$ cat src/rtl/data_ram_arbiter_if.sv
// Requester-side bus for one port of the data RAM arbiter.
//   req/we/lock/addr/wdata : request fields, held stable until gnt
//   gnt                    : combinational accept
//   rvalid/rdata/err       : registered response, one cycle after gnt
// master = requester, slave = arbiter.
interface data_ram_arbiter_if #(
  parameter int N = 10,
  parameter int M = 32
);
  logic         req;
  logic         we;
  logic         lock;
  logic [N-1:0] addr;
  logic [M-1:0] wdata;
  logic         gnt;
  logic         rvalid;
  logic [M-1:0] rdata;
  logic         err;

  modport master (output req, we, lock, addr, wdata,
                  input  gnt, rvalid, rdata, err);
  modport slave  (input  req, we, lock, addr, wdata,
                  output gnt, rvalid, rdata, err);
endinterface

$ cat src/rtl/data_ram_arbiter.sv
// Two-port round-robin arbiter/sequencer for a single-port data RAM
// (combinational read, synchronous write).
//   clk, rst          : clock, async active-low reset
//   r0, r1            : requester ports (r0 = load/store unit, r1 = debug/DMA)
//   ram_we/addr/wdata : RAM command, driven from the granted port
//   ram_rdata         : RAM combinational read data
// A granted access with lock=1 keeps the RAM for that port until it issues
// an access with lock=0. Misaligned accesses are answered with err=1,
// rdata=0 and leave both the RAM and the lock state untouched.

// Per-port response register: captures read data / error at the grant edge
// and holds them until the next response to the same port.
module data_ram_arbiter_rsp #(
  parameter int M = 32
) (
  input  logic         clk,
  input  logic         rst,
  input  logic         gnt,
  input  logic         mis,
  input  logic [M-1:0] ram_rdata,
  output logic         rvalid,
  output logic [M-1:0] rdata,
  output logic         err
);
  logic         rvalid_d, rvalid_q;
  logic [M-1:0] rdata_d, rdata_q;
  logic         err_d, err_q;

  always_comb begin
    rvalid_d = gnt;
    rdata_d  = rdata_q;
    err_d    = err_q;
    if (gnt) begin
      // pre-write word is returned on writes too, so a locked pair can swap
      rdata_d = mis ? '0 : ram_rdata;
      err_d   = mis;
    end
  end

  always_ff @(posedge clk or negedge rst) begin
    if (!rst) begin
      rvalid_q <= 1'b0;
      rdata_q  <= '0;
      err_q    <= 1'b0;
    end else begin
      rvalid_q <= rvalid_d;
      rdata_q  <= rdata_d;
      err_q    <= err_d;
    end
  end

  assign rvalid = rvalid_q;
  assign rdata  = rdata_q;
  assign err    = err_q;
endmodule

module data_ram_arbiter #(
  parameter int N = 10,
  parameter int M = 32
) (
  input  logic                clk,
  input  logic                rst,
  data_ram_arbiter_if.slave   r0,
  data_ram_arbiter_if.slave   r1,
  output logic                ram_we,
  output logic [N-1:0]        ram_addr,
  output logic [M-1:0]        ram_wdata,
  input  logic [M-1:0]        ram_rdata
);
  localparam int NP = 2;

  typedef enum logic [1:0] {UNLOCKED, LOCK0, LOCK1} state_e;

  state_e state_d, state_q;
  logic   last_d, last_q;

  logic [NP-1:0]        req, we, lock, gnt;
  logic [NP-1:0][N-1:0] addr;
  logic [NP-1:0][M-1:0] wdata;
  logic [NP-1:0][M-1:0] rdata;
  logic [NP-1:0]        rvalid, err;
  logic                 sel, mis;

  assign req   = {r1.req,   r0.req};
  assign we    = {r1.we,    r0.we};
  assign lock  = {r1.lock,  r0.lock};
  assign addr  = {r1.addr,  r0.addr};
  assign wdata = {r1.wdata, r0.wdata};

  always_comb begin
    gnt = '0;
    unique case (state_q)
      LOCK0:   gnt[0] = req[0];
      LOCK1:   gnt[1] = req[1];
      default: begin
        if (&req) gnt = last_q ? 2'b01 : 2'b10;
        else      gnt = req;
      end
    endcase

    // sel falls back to port 0 when idle, which is what ram_addr shows then
    sel = gnt[1];
    mis = (addr[sel][1:0] != 2'b00);

    state_d = state_q;
    last_d  = last_q;
    if (|gnt) begin
      last_d = sel;
      if (!mis) begin
        if (lock[sel]) state_d = sel ? LOCK1 : LOCK0;
        else           state_d = UNLOCKED;
      end
    end
  end

  always_ff @(posedge clk or negedge rst) begin
    if (!rst) begin
      state_q <= UNLOCKED;
      last_q  <= 1'b1;          // port 0 wins the first contention
    end else begin
      state_q <= state_d;
      last_q  <= last_d;
    end
  end

  assign ram_addr  = addr[sel];
  assign ram_wdata = wdata[sel];
  assign ram_we    = rst & (|gnt) & we[sel] & ~mis;

  for (genvar i = 0; i < NP; i++) begin : g_rsp
    data_ram_arbiter_rsp #(.M(M)) u_rsp (
      .clk      (clk),
      .rst      (rst),
      .gnt      (gnt[i]),
      .mis      (mis),
      .ram_rdata(ram_rdata),
      .rvalid   (rvalid[i]),
      .rdata    (rdata[i]),
      .err      (err[i])
    );
  end

  assign r0.gnt    = gnt[0];
  assign r1.gnt    = gnt[1];
  assign r0.rvalid = rvalid[0];
  assign r1.rvalid = rvalid[1];
  assign r0.rdata  = rdata[0];
  assign r1.rdata  = rdata[1];
  assign r0.err    = err[0];
  assign r1.err    = err[1];
endmodule

$ cat src/flat_wrapper.sv
// flat-port wrapper written by rule: the top's interface ports become plain ports
module data_ram_arbiter_flat 
#(
  parameter int N = 10,
  parameter int M = 32
)
  (clk, rst, ram_we, ram_addr, ram_wdata, ram_rdata, r0_req, r0_we, r0_lock, r0_addr, r0_wdata, r0_gnt, r0_rvalid, r0_rdata, r0_err, r1_req, r1_we, r1_lock, r1_addr, r1_wdata, r1_gnt, r1_rvalid, r1_rdata, r1_err);
  data_ram_arbiter_if #(.N(N), .M(M)) r0_i ();
  data_ram_arbiter_if #(.N(N), .M(M)) r1_i ();
  input  logic clk;
  input  logic rst;
  output logic ram_we;
  output logic [N-1:0] ram_addr;
  output logic [M-1:0] ram_wdata;
  input  logic [M-1:0] ram_rdata;
  input wire logic [$bits(r0_i.req)-1:0] r0_req;
  input wire logic [$bits(r0_i.we)-1:0] r0_we;
  input wire logic [$bits(r0_i.lock)-1:0] r0_lock;
  input wire logic [$bits(r0_i.addr)-1:0] r0_addr;
  input wire logic [$bits(r0_i.wdata)-1:0] r0_wdata;
  output wire logic [$bits(r0_i.gnt)-1:0] r0_gnt;
  output wire logic [$bits(r0_i.rvalid)-1:0] r0_rvalid;
  output wire logic [$bits(r0_i.rdata)-1:0] r0_rdata;
  output wire logic [$bits(r0_i.err)-1:0] r0_err;
  input wire logic [$bits(r1_i.req)-1:0] r1_req;
  input wire logic [$bits(r1_i.we)-1:0] r1_we;
  input wire logic [$bits(r1_i.lock)-1:0] r1_lock;
  input wire logic [$bits(r1_i.addr)-1:0] r1_addr;
  input wire logic [$bits(r1_i.wdata)-1:0] r1_wdata;
  output wire logic [$bits(r1_i.gnt)-1:0] r1_gnt;
  output wire logic [$bits(r1_i.rvalid)-1:0] r1_rvalid;
  output wire logic [$bits(r1_i.rdata)-1:0] r1_rdata;
  output wire logic [$bits(r1_i.err)-1:0] r1_err;
  assign r0_i.req = r0_req;
  assign r0_i.we = r0_we;
  assign r0_i.lock = r0_lock;
  assign r0_i.addr = r0_addr;
  assign r0_i.wdata = r0_wdata;
  assign r0_gnt = r0_i.gnt;
  assign r0_rvalid = r0_i.rvalid;
  assign r0_rdata = r0_i.rdata;
  assign r0_err = r0_i.err;
  assign r1_i.req = r1_req;
  assign r1_i.we = r1_we;
  assign r1_i.lock = r1_lock;
  assign r1_i.addr = r1_addr;
  assign r1_i.wdata = r1_wdata;
  assign r1_gnt = r1_i.gnt;
  assign r1_rvalid = r1_i.rvalid;
  assign r1_rdata = r1_i.rdata;
  assign r1_err = r1_i.err;
  data_ram_arbiter #(.N(N), .M(M)) u_core (.clk(clk), .rst(rst), .r0(r0_i), .r1(r1_i), .ram_we(ram_we), .ram_addr(ram_addr), .ram_wdata(ram_wdata), .ram_rdata(ram_rdata));
endmodule
$ cat config.mk
export PLATFORM = asap7
export DESIGN_NAME = data_ram_arbiter_flat
export DESIGN_NICKNAME = d
export VERILOG_FILES = /design/src/rtl/data_ram_arbiter_if.sv /design/src/rtl/data_ram_arbiter.sv /design/src/flat_wrapper.sv
export SDC_FILE = /design/constraint.sdc
export NUM_CORES = 1
export LEC_CHECK = 0
export BUFFER_PORTS_ARGS = -buffer_cell BUFx2_ASAP7_75t_R
export CAP_MARGIN = 20
export CORE_MARGIN = 2.5
export CORE_UTILIZATION = 48
export CORNER = WC
export DETAILED_ROUTE_END_ITERATION = 7
export PLACE_DENSITY = 0.87
export SYNTH_ARGS = -nofsm -noshare
export SYNTH_HDL_FRONTEND = slang
export SYNTH_SLANG_ARGS = --single-unit
$ cat constraint.sdc
# times in ps, capacitances in fF
create_clock -name clk -period 660 [get_ports clk]
set_input_delay 132 -clock clk [delete_from_list [all_inputs] [get_ports clk]]
set_output_delay 132 -clock clk [all_outputs]
set_load 2 [all_outputs]
==> results of run 1 <==
per-layer routing:
layer	global-route usage	up-vias	part of all wire
M1	-	1891	-
M7	0	-	0
M5	0.05208	2	0.093
M6	0	0	0
M3	0.1427	472	0.38
M4	0.1073	114	0.25
M2	0.1366	2599	0.27
where the power goes:
| group | switching, uW | leakage, uW | internal (uW) |
|---|---|---|---|
| Clock | 33.0 | 0.0332 | 39.8 |
| Sequential | 21.2 | 0.143 | 138 |
| Combinational | 176 | 0.707 | 147 |
| Total | 230 | 0.883 | 325 |
critical path, delay by kind of cell (launching register included):
| family | cells | cell delay [ps] |
|---|---|---|
| DFF | 1 | 132 |
| and+or+nand+nor | 1 | 52 |
| buffers and inverters | 2 | 98 |
| AOI/OAI and AO/OA | 3 | 123 |
through the flow:
stage	total power, uW	hold slack (ps)	setup slack, ps	cells	area [um2]
after global routing	579.6	22.81	0.6405	805	81.94
after CTS	559.1	27.08	6.530	805	81.91
after detailed placement	485.7	83.06	59.46	787	79.83
after floorplan	398.7	79.75	122.3	495	63.28
final	555.9	28.03	21.40	805	81.94
after global placement	480.2	82.27	62.91	787	79.83
worst max-delay path by stage:
stage | end | cells past startpoint
2_1_floorplan | ram_we | 9
3_3_place_gp | ram_we | 8
3_5_place_dp | ram_we | 8
4_1_cts | ram_we | 6
5_1_grt | ram_we | 6
6_report | ram_wdata[10] | 6
kinds of logic after synthesis:
logic type	after synthesis
AOI/OAI and AO/OA	124
adders and majority gates	1
buffers and inverters	108
DFF	71
other	1
and+or+nand+nor	120
layout make-up:
class,count,share of cell area
repair buffers,248,0.2242
inverters,74,0.04039
well taps,80,0.02847
multi-input cells,245,0.3173
clock inverters,1,0.001068
tie cells,71,0.03790
clock buffers,15,0.02224
flip-flops and latches,71,0.3285
cells in the final DEF (no fill, tap or decap), drive strengths merged:
cell type / n
OA33: 1
NAND2: 35
OA21: 5
DFFASRHQN: 71
OA211: 1
OR3: 1
AND3: 4
OAI22: 33
NOR2: 4
AO22: 32
AND2: 75
BUF: 263
OR2: 1
AO21: 47
INV: 75
MAJ: 1
AO221: 2
OAI21: 3
TIEHI: 71
flip-flops by register name (all words and copies together) (netlist names):
signal	count
u_core.g_rsp.u_rsp.rdata	64
u_core.state_q	2
u_core.last_q	1
u_core.g_rsp.u_rsp.rvalid	2
u_core.g_rsp.u_rsp.err	2
repair_timing:
item                       CTS  global route
setup endpoints to repair    1             1
setup buffers                2             0
resized for setup            1             1
==> results.md, run 1 <==
- Status: finished, final reports clean
- Mean routed wirelength per cell: 2.381 um
- YS warnings: 1
- Antenna diodes: 0
- Crit-path max FO: 56
- Worst r2r dst: u_core.g_rsp[1].u_rsp.rdata[25]
- R2R Setup Slk: 137 ps
- Fmax: 1566 MHz
- Largest net degree at the start of global routing: 70
- HP Class: in -> async
- CP endpoint kind: output port
- Main synth FF type: DFFASRHQNx1
- VDD IR-drop max: 0.004066 V
- Syn Area/Cell: 0.1417 um2
- CP Cell Sequence: AO21x1 > OA21x2 > INVx5 > AND2x2 > AO21x1 > BUFx2
- Worst Reg-to-Reg Cells: 6
- Core region area: 120.1 um2
- Final setup viols: 0
- Dpl hpwl: 1609 um
- Row Count: 40
- RSZ-0062 raised after global routing: false
- Final period util: 0.9676
- Critical Path Source Type: flop
- CTS tree: built
- Pre-antenna DRT Iters: 4
- CTS H-tree depth: 3
- Die W: 16.20 um
- Remaining DRCs: 0
- WL M4: 488 um
- Register clock-pin slew on the reported worst setup and hold paths: 33 ps
- Clock buffer depth: 2
- Slowest stage cell, crit path: DFFASRHQNx1
- MaxCap Viol Count: 0
- Post-synthesis xor/xnor area fraction: 0
- M3 routed wirelength: 738 um
- Die ar.: 262.4 um2
- Lkg Pwr: 0.8829 uW
- Reg-to-reg startpoint: u_core.state_q[1]
- Worst clock skew: 5.482 ps
- Largest area contributor in the netlist: DFFASRHQNx1
- Fraction of layout cells with a size suffix above 1: 0.5228
- Total negative slack: 0 ps
- Netlist cell types: 27
- CP required: 528 ps
- Register area share after synthesis: 0.4470
- Final Critical Period: 638.6 ps
- Pins Over Slew Limit: 0
- Die height: 16.20 um
- Origin of the worst setup path: u_core.state_q[1]
- Worst-Skew Late Latency: 89 ps
- DRT M2 WL: 511 um
- Synth top cells by count: INVx1, DFFASRHQNx1, AND2x2
- FF+latch area: 26.91 um2
- GP Congestion: 0.6028
- #FFs+latches synth: 71
- Synthesized area: 60.22 um2
- Initial detailed-routing violation count: 146
- FFs w/ async S/R, synth: 1.000
- Fin util: 0.6820
- Final net count: 844
- Clock sinks: 71
- Cell count after synthesis: 425
- Global-route wire length before repair: 2803 um
- IO Pins: 237
- Crit path kind: reg -> out
- Root Buffer: BUFx4
- Vias in the first global route: 4,907
- Critical Path Most Common Cell: AO21x1
- Antenna-violating nets left: 0
- Port-buffer cells: 236
- Initial Utilization: 0.5012
- Largest family of logic cells by synthesized area: compound AO/OA/AOI/OAI gates
- Num CTS Buffers: 9
- Yosys top cell area share: 0.4470
- Hold bufs inserted after CTS: 0
- Fin. Hold Viols: 0
- Post-Route WL: 1917 um
- Filler Cells Inserted: 658
- Pwr/cell area: 6784 mW/mm2
- Simple-gate area share of the yosys netlist: 0.1811
- Grt total ovfl: 0
- Main area contributors after synthesis: DFFASRHQNx1, AND2x2, OAI22x1
- Worst rel slew slack: 0.2233
- Area grow syn2layout: 36.08%
- Worst EP arrival: 507 ps
- Compound-cell area share of the yosys netlist: 0.2484
- Tightest Pin Transition: 248.5 ps
- Area of the multi-input gates: 26.00 um2
- Vias post-DR: 5,078
- Vias per cell: 6.308
- Cell with the most instances after synthesis: INVx1
- Adder-cell share of the synthesized area: 0.002179
- Critical path's largest stage delay: 132 ps
- Total GRT Usage: 0.08668
No activity file was read; power rests on OpenSTA's default activity.
==> run 2: changes to the inputs <==
RECOVER_POWER = 25   (was default)
==> run 2 against run 1 <==
Compared with the run above:
- the flow now finishes with violations (max-slew violations)
- sequential power hardly changed
- global-route usage unchanged
- clock skew is the same
- cell count unchanged
- critical endpoint unchanged
- largest cell class unchanged
==> results.md, run 2 (synthesized netlist as in run 1, its figures left out) <==
- Antenna diodes: 0 (unchanged)
- Worst r2r dst: u_core.g_rsp[1].u_rsp.rdata[25]
- Commonest non-fill, non-tap cell in the layout: BUFx2
- Reg-to-reg startpoint: u_core.state_q[1]
- Row Count: 40 (unchanged)
- VDD IR-drop max: 0.004066 V (about the same)
- Lkg Pwr: 0.8812 uW (-0.19%)
- Remaining DRCs: 0 (unchanged)
- Die height: 16.20 um (unchanged)
- Pins Over Slew Limit: 70 (+70)
- Fin. Hold Viols: 0 (unchanged)
- Port-buffer cells: 236 (unchanged)
- Final period util: 0.9676 (unchanged)
- CTS tree: built
- Fin area: 81.88 um2 (about the same)
- Final setup viols: 0 (unchanged)
- Num CTS Buffers: 9 (unchanged)
- Vias post-DR: 5,076 (-0.039%)
- Worst rel slew slack: -0.5565 (-0.7798)
- Final net count: 844 (unchanged)
- Total negative slack: 0 ps (unchanged)
- Post-Route WL: 1917 um (unchanged)
- Pre-antenna DRT Iters: 4 (unchanged)
- Clock buffer depth: 2 (unchanged)
- Worst EP arrival: 507 ps (about the same)
- Crit path kind: reg -> out
- Failing checks: max-slew violations
- Die W: 16.20 um (unchanged)
- Hold bufs inserted after CTS: 0 (unchanged)
- Crit-path max FO: 56 (unchanged)
- GP Congestion: 0.6028 (unchanged)
- Worst-Skew Late Latency: 89 ps (about the same)
- Global-route wire length before repair: 2803 um (unchanged)
- Fmax: 1566 MHz (unchanged)
- MaxCap Viol Count: 0 (unchanged)
- Initial Utilization: 0.5012 (unchanged)
- CP required: 528 ps (about the same)
- HP Class: in -> async
- Total GRT Usage: 0.08668 (unchanged)
- CP endpoint kind: output port
- Worst Reg-to-Reg Cells: 6 (unchanged)
- Largest net degree at the start of global routing: 70 (unchanged)
- Vias in the first global route: 4,907 (unchanged)
- Filler Cells Inserted: 658 (unchanged)
- Core region area: 120.1 um2 (unchanged)
- Pwr/cell area: 6789 mW/mm2 (about the same)
- Fraction of layout cells with a size suffix above 1: 0.5228 (unchanged)
- Die ar.: 262.4 um2 (unchanged)
- IO Pins: 237 (unchanged)
- R2R Setup Slk: 137 ps (about the same)
- Vias per cell: 6.306 (about the same)
- Post-DP Area: 79.83 um2 (unchanged)
- Register clock-pin slew on the reported worst setup and hold paths: 33 ps (about the same)
- Initial detailed-routing violation count: 146 (unchanged)
- Root Buffer: BUFx4
- Critical Path Source Type: flop
- Grt total ovfl: 0 (unchanged)
- Clock sinks: 71 (unchanged)
- Antenna-violating nets left: 0 (unchanged)
- Dpl hpwl: 1609 um (unchanged)
- Number of flip-flops in the largest register: 64 (unchanged)
- Worst clock skew: 5.482 ps (unchanged)
- Most frequent cells in the layout: BUFx2, INVx1, DFFASRHQNx1, TIEHIx1, AND2x2
- CTS H-tree depth: 3 (unchanged)
- Final Critical Period: 638.6 ps (unchanged)
- Status: finished with violations
- Area grow syn2layout: 35.98% (about the same)
- FF+latch area: 26.91 um2 (unchanged)
- Area of the multi-input gates: 26.00 um2 (unchanged)
- Mean routed wirelength per cell: 2.381 um (unchanged)
- Tightest Pin Transition: 498.1 ps (+249.5 ps)
- RSZ-0062 raised after global routing: false
## run 2: cell count changes in the layout (fill, tap and decap cells not counted)
cell   before  now
BUFx3       2    1
BUFx5       3    2
BUFx2     244  246
## run 2: how the worst max path moves through the flow
stage | from | to | slack [ps] | cells past startpoint
floorplan | r0_req | ram_we | 122 | 9
global placement | r1_req | ram_we | 63 | 8
detailed placement | r1_req | ram_we | 59 | 8
CTS | u_core.state_q[1] | ram_we | 7 | 6
global route | u_core.state_q[1] | ram_we | 0.6 | 6
finish | u_core.state_q[1] | ram_wdata[10] | 21 | 6
## run 2: power breakdown
part | leakage [uW] | switching, uW | total (uW) | internal (uW)
Clock | 0.0332 | 32.9 | 72.8 | 39.8
Combinational | 0.705 | 176 | 324 | 147
Sequential | 0.143 | 21.2 | 159 | 138
Total | 0.881 | 230 | 556 | 325
## run 2: area by class of cell
class	instances	share of cell area
Clock buffer	15	0.02226
Timing Repair Buffer	248	0.2236
Sequential cell	71	0.3287
Multi-Input combinational cell	245	0.3175
Tie cell	71	0.03793
Tap cell	80	0.02849
Inverter	74	0.04042
Clock inverter	1	0.001068
## run 2: critical path, stage by stage (launching register included)
cell	delay (ps)
DFFASRHQNx1	132
AO21x1	47
OA21x2	49
INVx5	62
AND2x2	52
AO21x1	28
BUFx2	37
## run 2: what timing repair did
action / 4_1_cts / 5_1_grt
resized for setup: 1 / 1
endpoints found under the setup margin: 1 / 1
pin swaps: 0 / 0
setup buffers: 2 / 0
## run 2: metrics by stage
stage / setup WS [ps] / total power, uW / util / std cells / hold WS (ps)
2_1_floorplan: 122.3 / 398.7 / - / 495 / 79.75
3_3_place_gp: 62.91 / 480.2 / 0.6644 / 787 / 82.27
3_5_place_dp: 59.46 / 485.7 / 0.6644 / 787 / 83.06
4_1_cts: 6.530 / 559.1 / 0.6818 / 805 / 27.08
5_1_grt: 0.6405 / 579.6 / 0.6816 / 805 / 27.27
6_report: 21.40 / 555.9 / 0.6816 / 805 / 32.06
## run 2: metal layers
layer | GRT usage | share of wire | wire [um] | vias up
M7 | 0 | 0 | 0 | -
M5 | 0.05208 | 0.093 | 178 | 2
M4 | 0.1073 | 0.25 | 488 | 114
M6 | 0 | 0 | 0 | 0
M3 | 0.1427 | 0.38 | 738 | 472
M2 | 0.1366 | 0.27 | 511 | 2597
M1 | - | - | - | 1891
==> run 3: changes to the inputs <==
CORE_MARGIN = default   (was 2.5)
==> run 3 against run 2 <==
Compared with the run above:
- the flow still finishes with violations (max-slew violations)
- largest power group unchanged
- first-iteration DRC count decreased by 64%
- sequential share of layout area decreased by 0.18 points
- cell count increased by 0.12%
- worst setup slack got worse by 4.9 ps
==> results.md, run 3 (synthesized netlist as in run 1, its figures left out) <==
- Final period util: 0.9750 (+0.007412)
- Clock sinks: 71 (unchanged)
- Final Critical Period: 643.5 ps (+4.892 ps)
- Clock buffer depth: 2 (unchanged)
- Grt total ovfl: 0 (unchanged)
- Critical path buffers and inverters: 2 (unchanged)
- Antenna-violating nets left: 0 (unchanged)
- Pins Over Slew Limit: 70 (unchanged)
- Tot Pwr: 560.7 uW (+0.87%)
- Tightest Pin Transition: 479.3 ps (-18.77 ps)
- Lkg Pwr: 0.8920 uW (+1.2%)
- Core region area: 123.1 um2 (+2.5%)
- Commonest non-fill, non-tap cell in the layout: BUFx2
- VDD IR-drop max: 0.004176 V (+2.7%)
- Initial detailed-routing violation count: 53 (-64%)
- Register clock-pin slew on the reported worst setup and hold paths: 33 ps (about the same)
- Total GRT Usage: 0.1088 (+0.02216)
- Critical Path Most Common Cell: AO21x1
- CP Cell Sequence: NAND2x1 > AO21x1 > OA21x2 > INVx8 > AND2x2 > AO21x1 > BUFx2
- GP Congestion: 0.6167 (+2.3%)
- Worst rel slew slack: -0.4978 (+0.05866)
- Fraction of layout cells with a size suffix above 1: 0.5221 (-0.0006592)
- Hold bufs inserted after CTS: 0 (unchanged)
- Status: finished with violations
- Vias in the first global route: 5,022 (+2.3%)
- Failing checks: max-slew violations
- CTS tree: built
- Crit path kind: reg -> out
- Worst-Skew Late Latency: 90 ps (about the same)
- Global-route wire length before repair: 2433 um (-13%)
- Filler Cells Inserted: 621 (-5.6%)
- Slowest stage cell, crit path: DFFASRHQNx1
- Total negative slack: 0 ps (unchanged)
- Final net count: 843 (-0.12%)
- Mean routed wirelength per cell: 1.908 um (-20%)
- CP endpoint kind: output port
- Worst clock skew: 5.282 ps (-0.2005 ps)
- Fin. Hold Viols: 0 (unchanged)
- Critical Path Source Type: flop
- Place WS: 52.05 ps (-7.411 ps)
- PnR worst setup slack: 16.51 ps (-4.892 ps)
- Post-Route WL: 1538 um (-20%)
- Cell family with most CP delay: flip-flops
- Die height: 13.20 um (-19%)
- HP Class: in -> async
- Min Hold Slack: 31.36 ps (-0.7052 ps)
- Row Count: 41 (+2.5%)
- CP required: 528 ps (about the same)
- Dpl hpwl: 1224 um (-24%)
- Worst EP arrival: 511 ps (+5 ps)
- Vias per cell: 6.251 (-0.87%)
- IO Pins: 237 (unchanged)
- Largest net degree at the start of global routing: 81 (+16%)
- Num CTS Buffers: 9 (unchanged)
- Die W: 13.20 um (-19%)
- Critical path's largest stage delay: 121 ps (-11 ps)
- Fmax: 1554 MHz (-0.76%)
- Most frequent cells in the layout: BUFx2, INVx1, DFFASRHQNx1, TIEHIx1, AND2x2
- Vias post-DR: 5,038 (-0.75%)
- Pre-antenna DRT Iters: 3 (-1)
- Final setup viols: 0 (unchanged)
- Remaining DRCs: 0 (unchanged)
- Port-buffer cells: 236 (unchanged)
- Die ar.: 174.2 um2 (-34%)
- Number of flip-flops in the largest register: 64 (unchanged)
- Area grow syn2layout: 36.73%
- Pwr/cell area: 6810 mW/mm2 (+0.32%)
- Antenna diodes: 0 (unchanged)
- MaxCap Viol Count: 0 (unchanged)
- Initial Utilization: 0.4890 (-0.01223)
- Crit-path max FO: 64 (+14%)
- CTS H-tree depth: 3 (unchanged)
- Root Buffer: BUFx4
- RSZ-0062 raised after global routing: false
- Fin util: 0.6686 (-0.01295)
run 3: cell types whose count changed in the layout (fill, tap and decap cells not counted):
cell     previous run  this run
BUFx2             246       244
AND2x2             68        67
AND2x4              7         8
BUFx10              3         4
BUFx16f             0         1
INVx4               1         0
INVx5               1         0
INVx8               0         1
run 3: path summary, 6_finish.rpt:
path	cells after the start	slack, ps	endpoint	startpoint
hold reg to reg	1	82	u_core.g_rsp[0].u_rsp.rdata[25]	u_core.g_rsp[0].u_rsp.rdata[25]
setup reg to reg	6	124	u_core.g_rsp[0].u_rsp.rdata[29]	u_core.state_q[1]
min in group clk	3	75	u_core.g_rsp[0].u_rsp.rdata[18]	ram_rdata[18]
setup / recovery	7	17	ram_wdata[18]	u_core.state_q[0]
max in group asynchronous	2	290	u_core.last_q	rst
hold / removal	1	31	u_core.g_rsp[1].u_rsp.err	rst
run 3: power breakdown:
part	total, uW	switching (uW)	internal, uW
clock network	81.2	33.2	48.0
registers	160	21.7	138
logic	320	171	148
run 3: timing repair:
action / in CTS / in global routing
pin swaps: 0 / 1
endpoints found under the setup margin: 6 / 26
setup buffers: 3 / 0
resized for setup: 2 / 6
run 3: through the flow:
stage               cells  cell area [um2]
detailed placement    787            79.74
floorplan             495            63.28
global route          806            82.33
CTS                   806            82.17
finish                806            82.33
global placement      787            79.74
run 3: worst register-to-register path, stage delays in order, from the launching register on:
cell and delay (ps):
DFFASRHQNx1 134, AO21x1 49, OA21x2 56, BUFx16f 52
OA21x2 102, BUFx3 80, OAI22x1 28
run 3: area by class of cell:
cell class | instances | area, um2 | area share
Sequential cell | 71 | 26.91 | 0.3269
Multi-Input combinational cell | 245 | 26.05 | 0.3165
Timing Repair Buffer | 247 | 18.36 | 0.2229
Inverter | 74 | 3.353 | 0.04073
Tie cell | 71 | 3.106 | 0.03772
Tap cell | 82 | 2.391 | 0.02904
Clock buffer | 16 | 2.158 | 0.02621
run 3: metal layers:
metal  global-route usage  wire length [um]  part of all wire
M4                0.07141               267              0.17
M5                0.05389               102             0.066
M7                      0                 0                 0
M3                 0.2050               685              0.45
M6                      0                 0                 0
M2                 0.2118               482              0.31
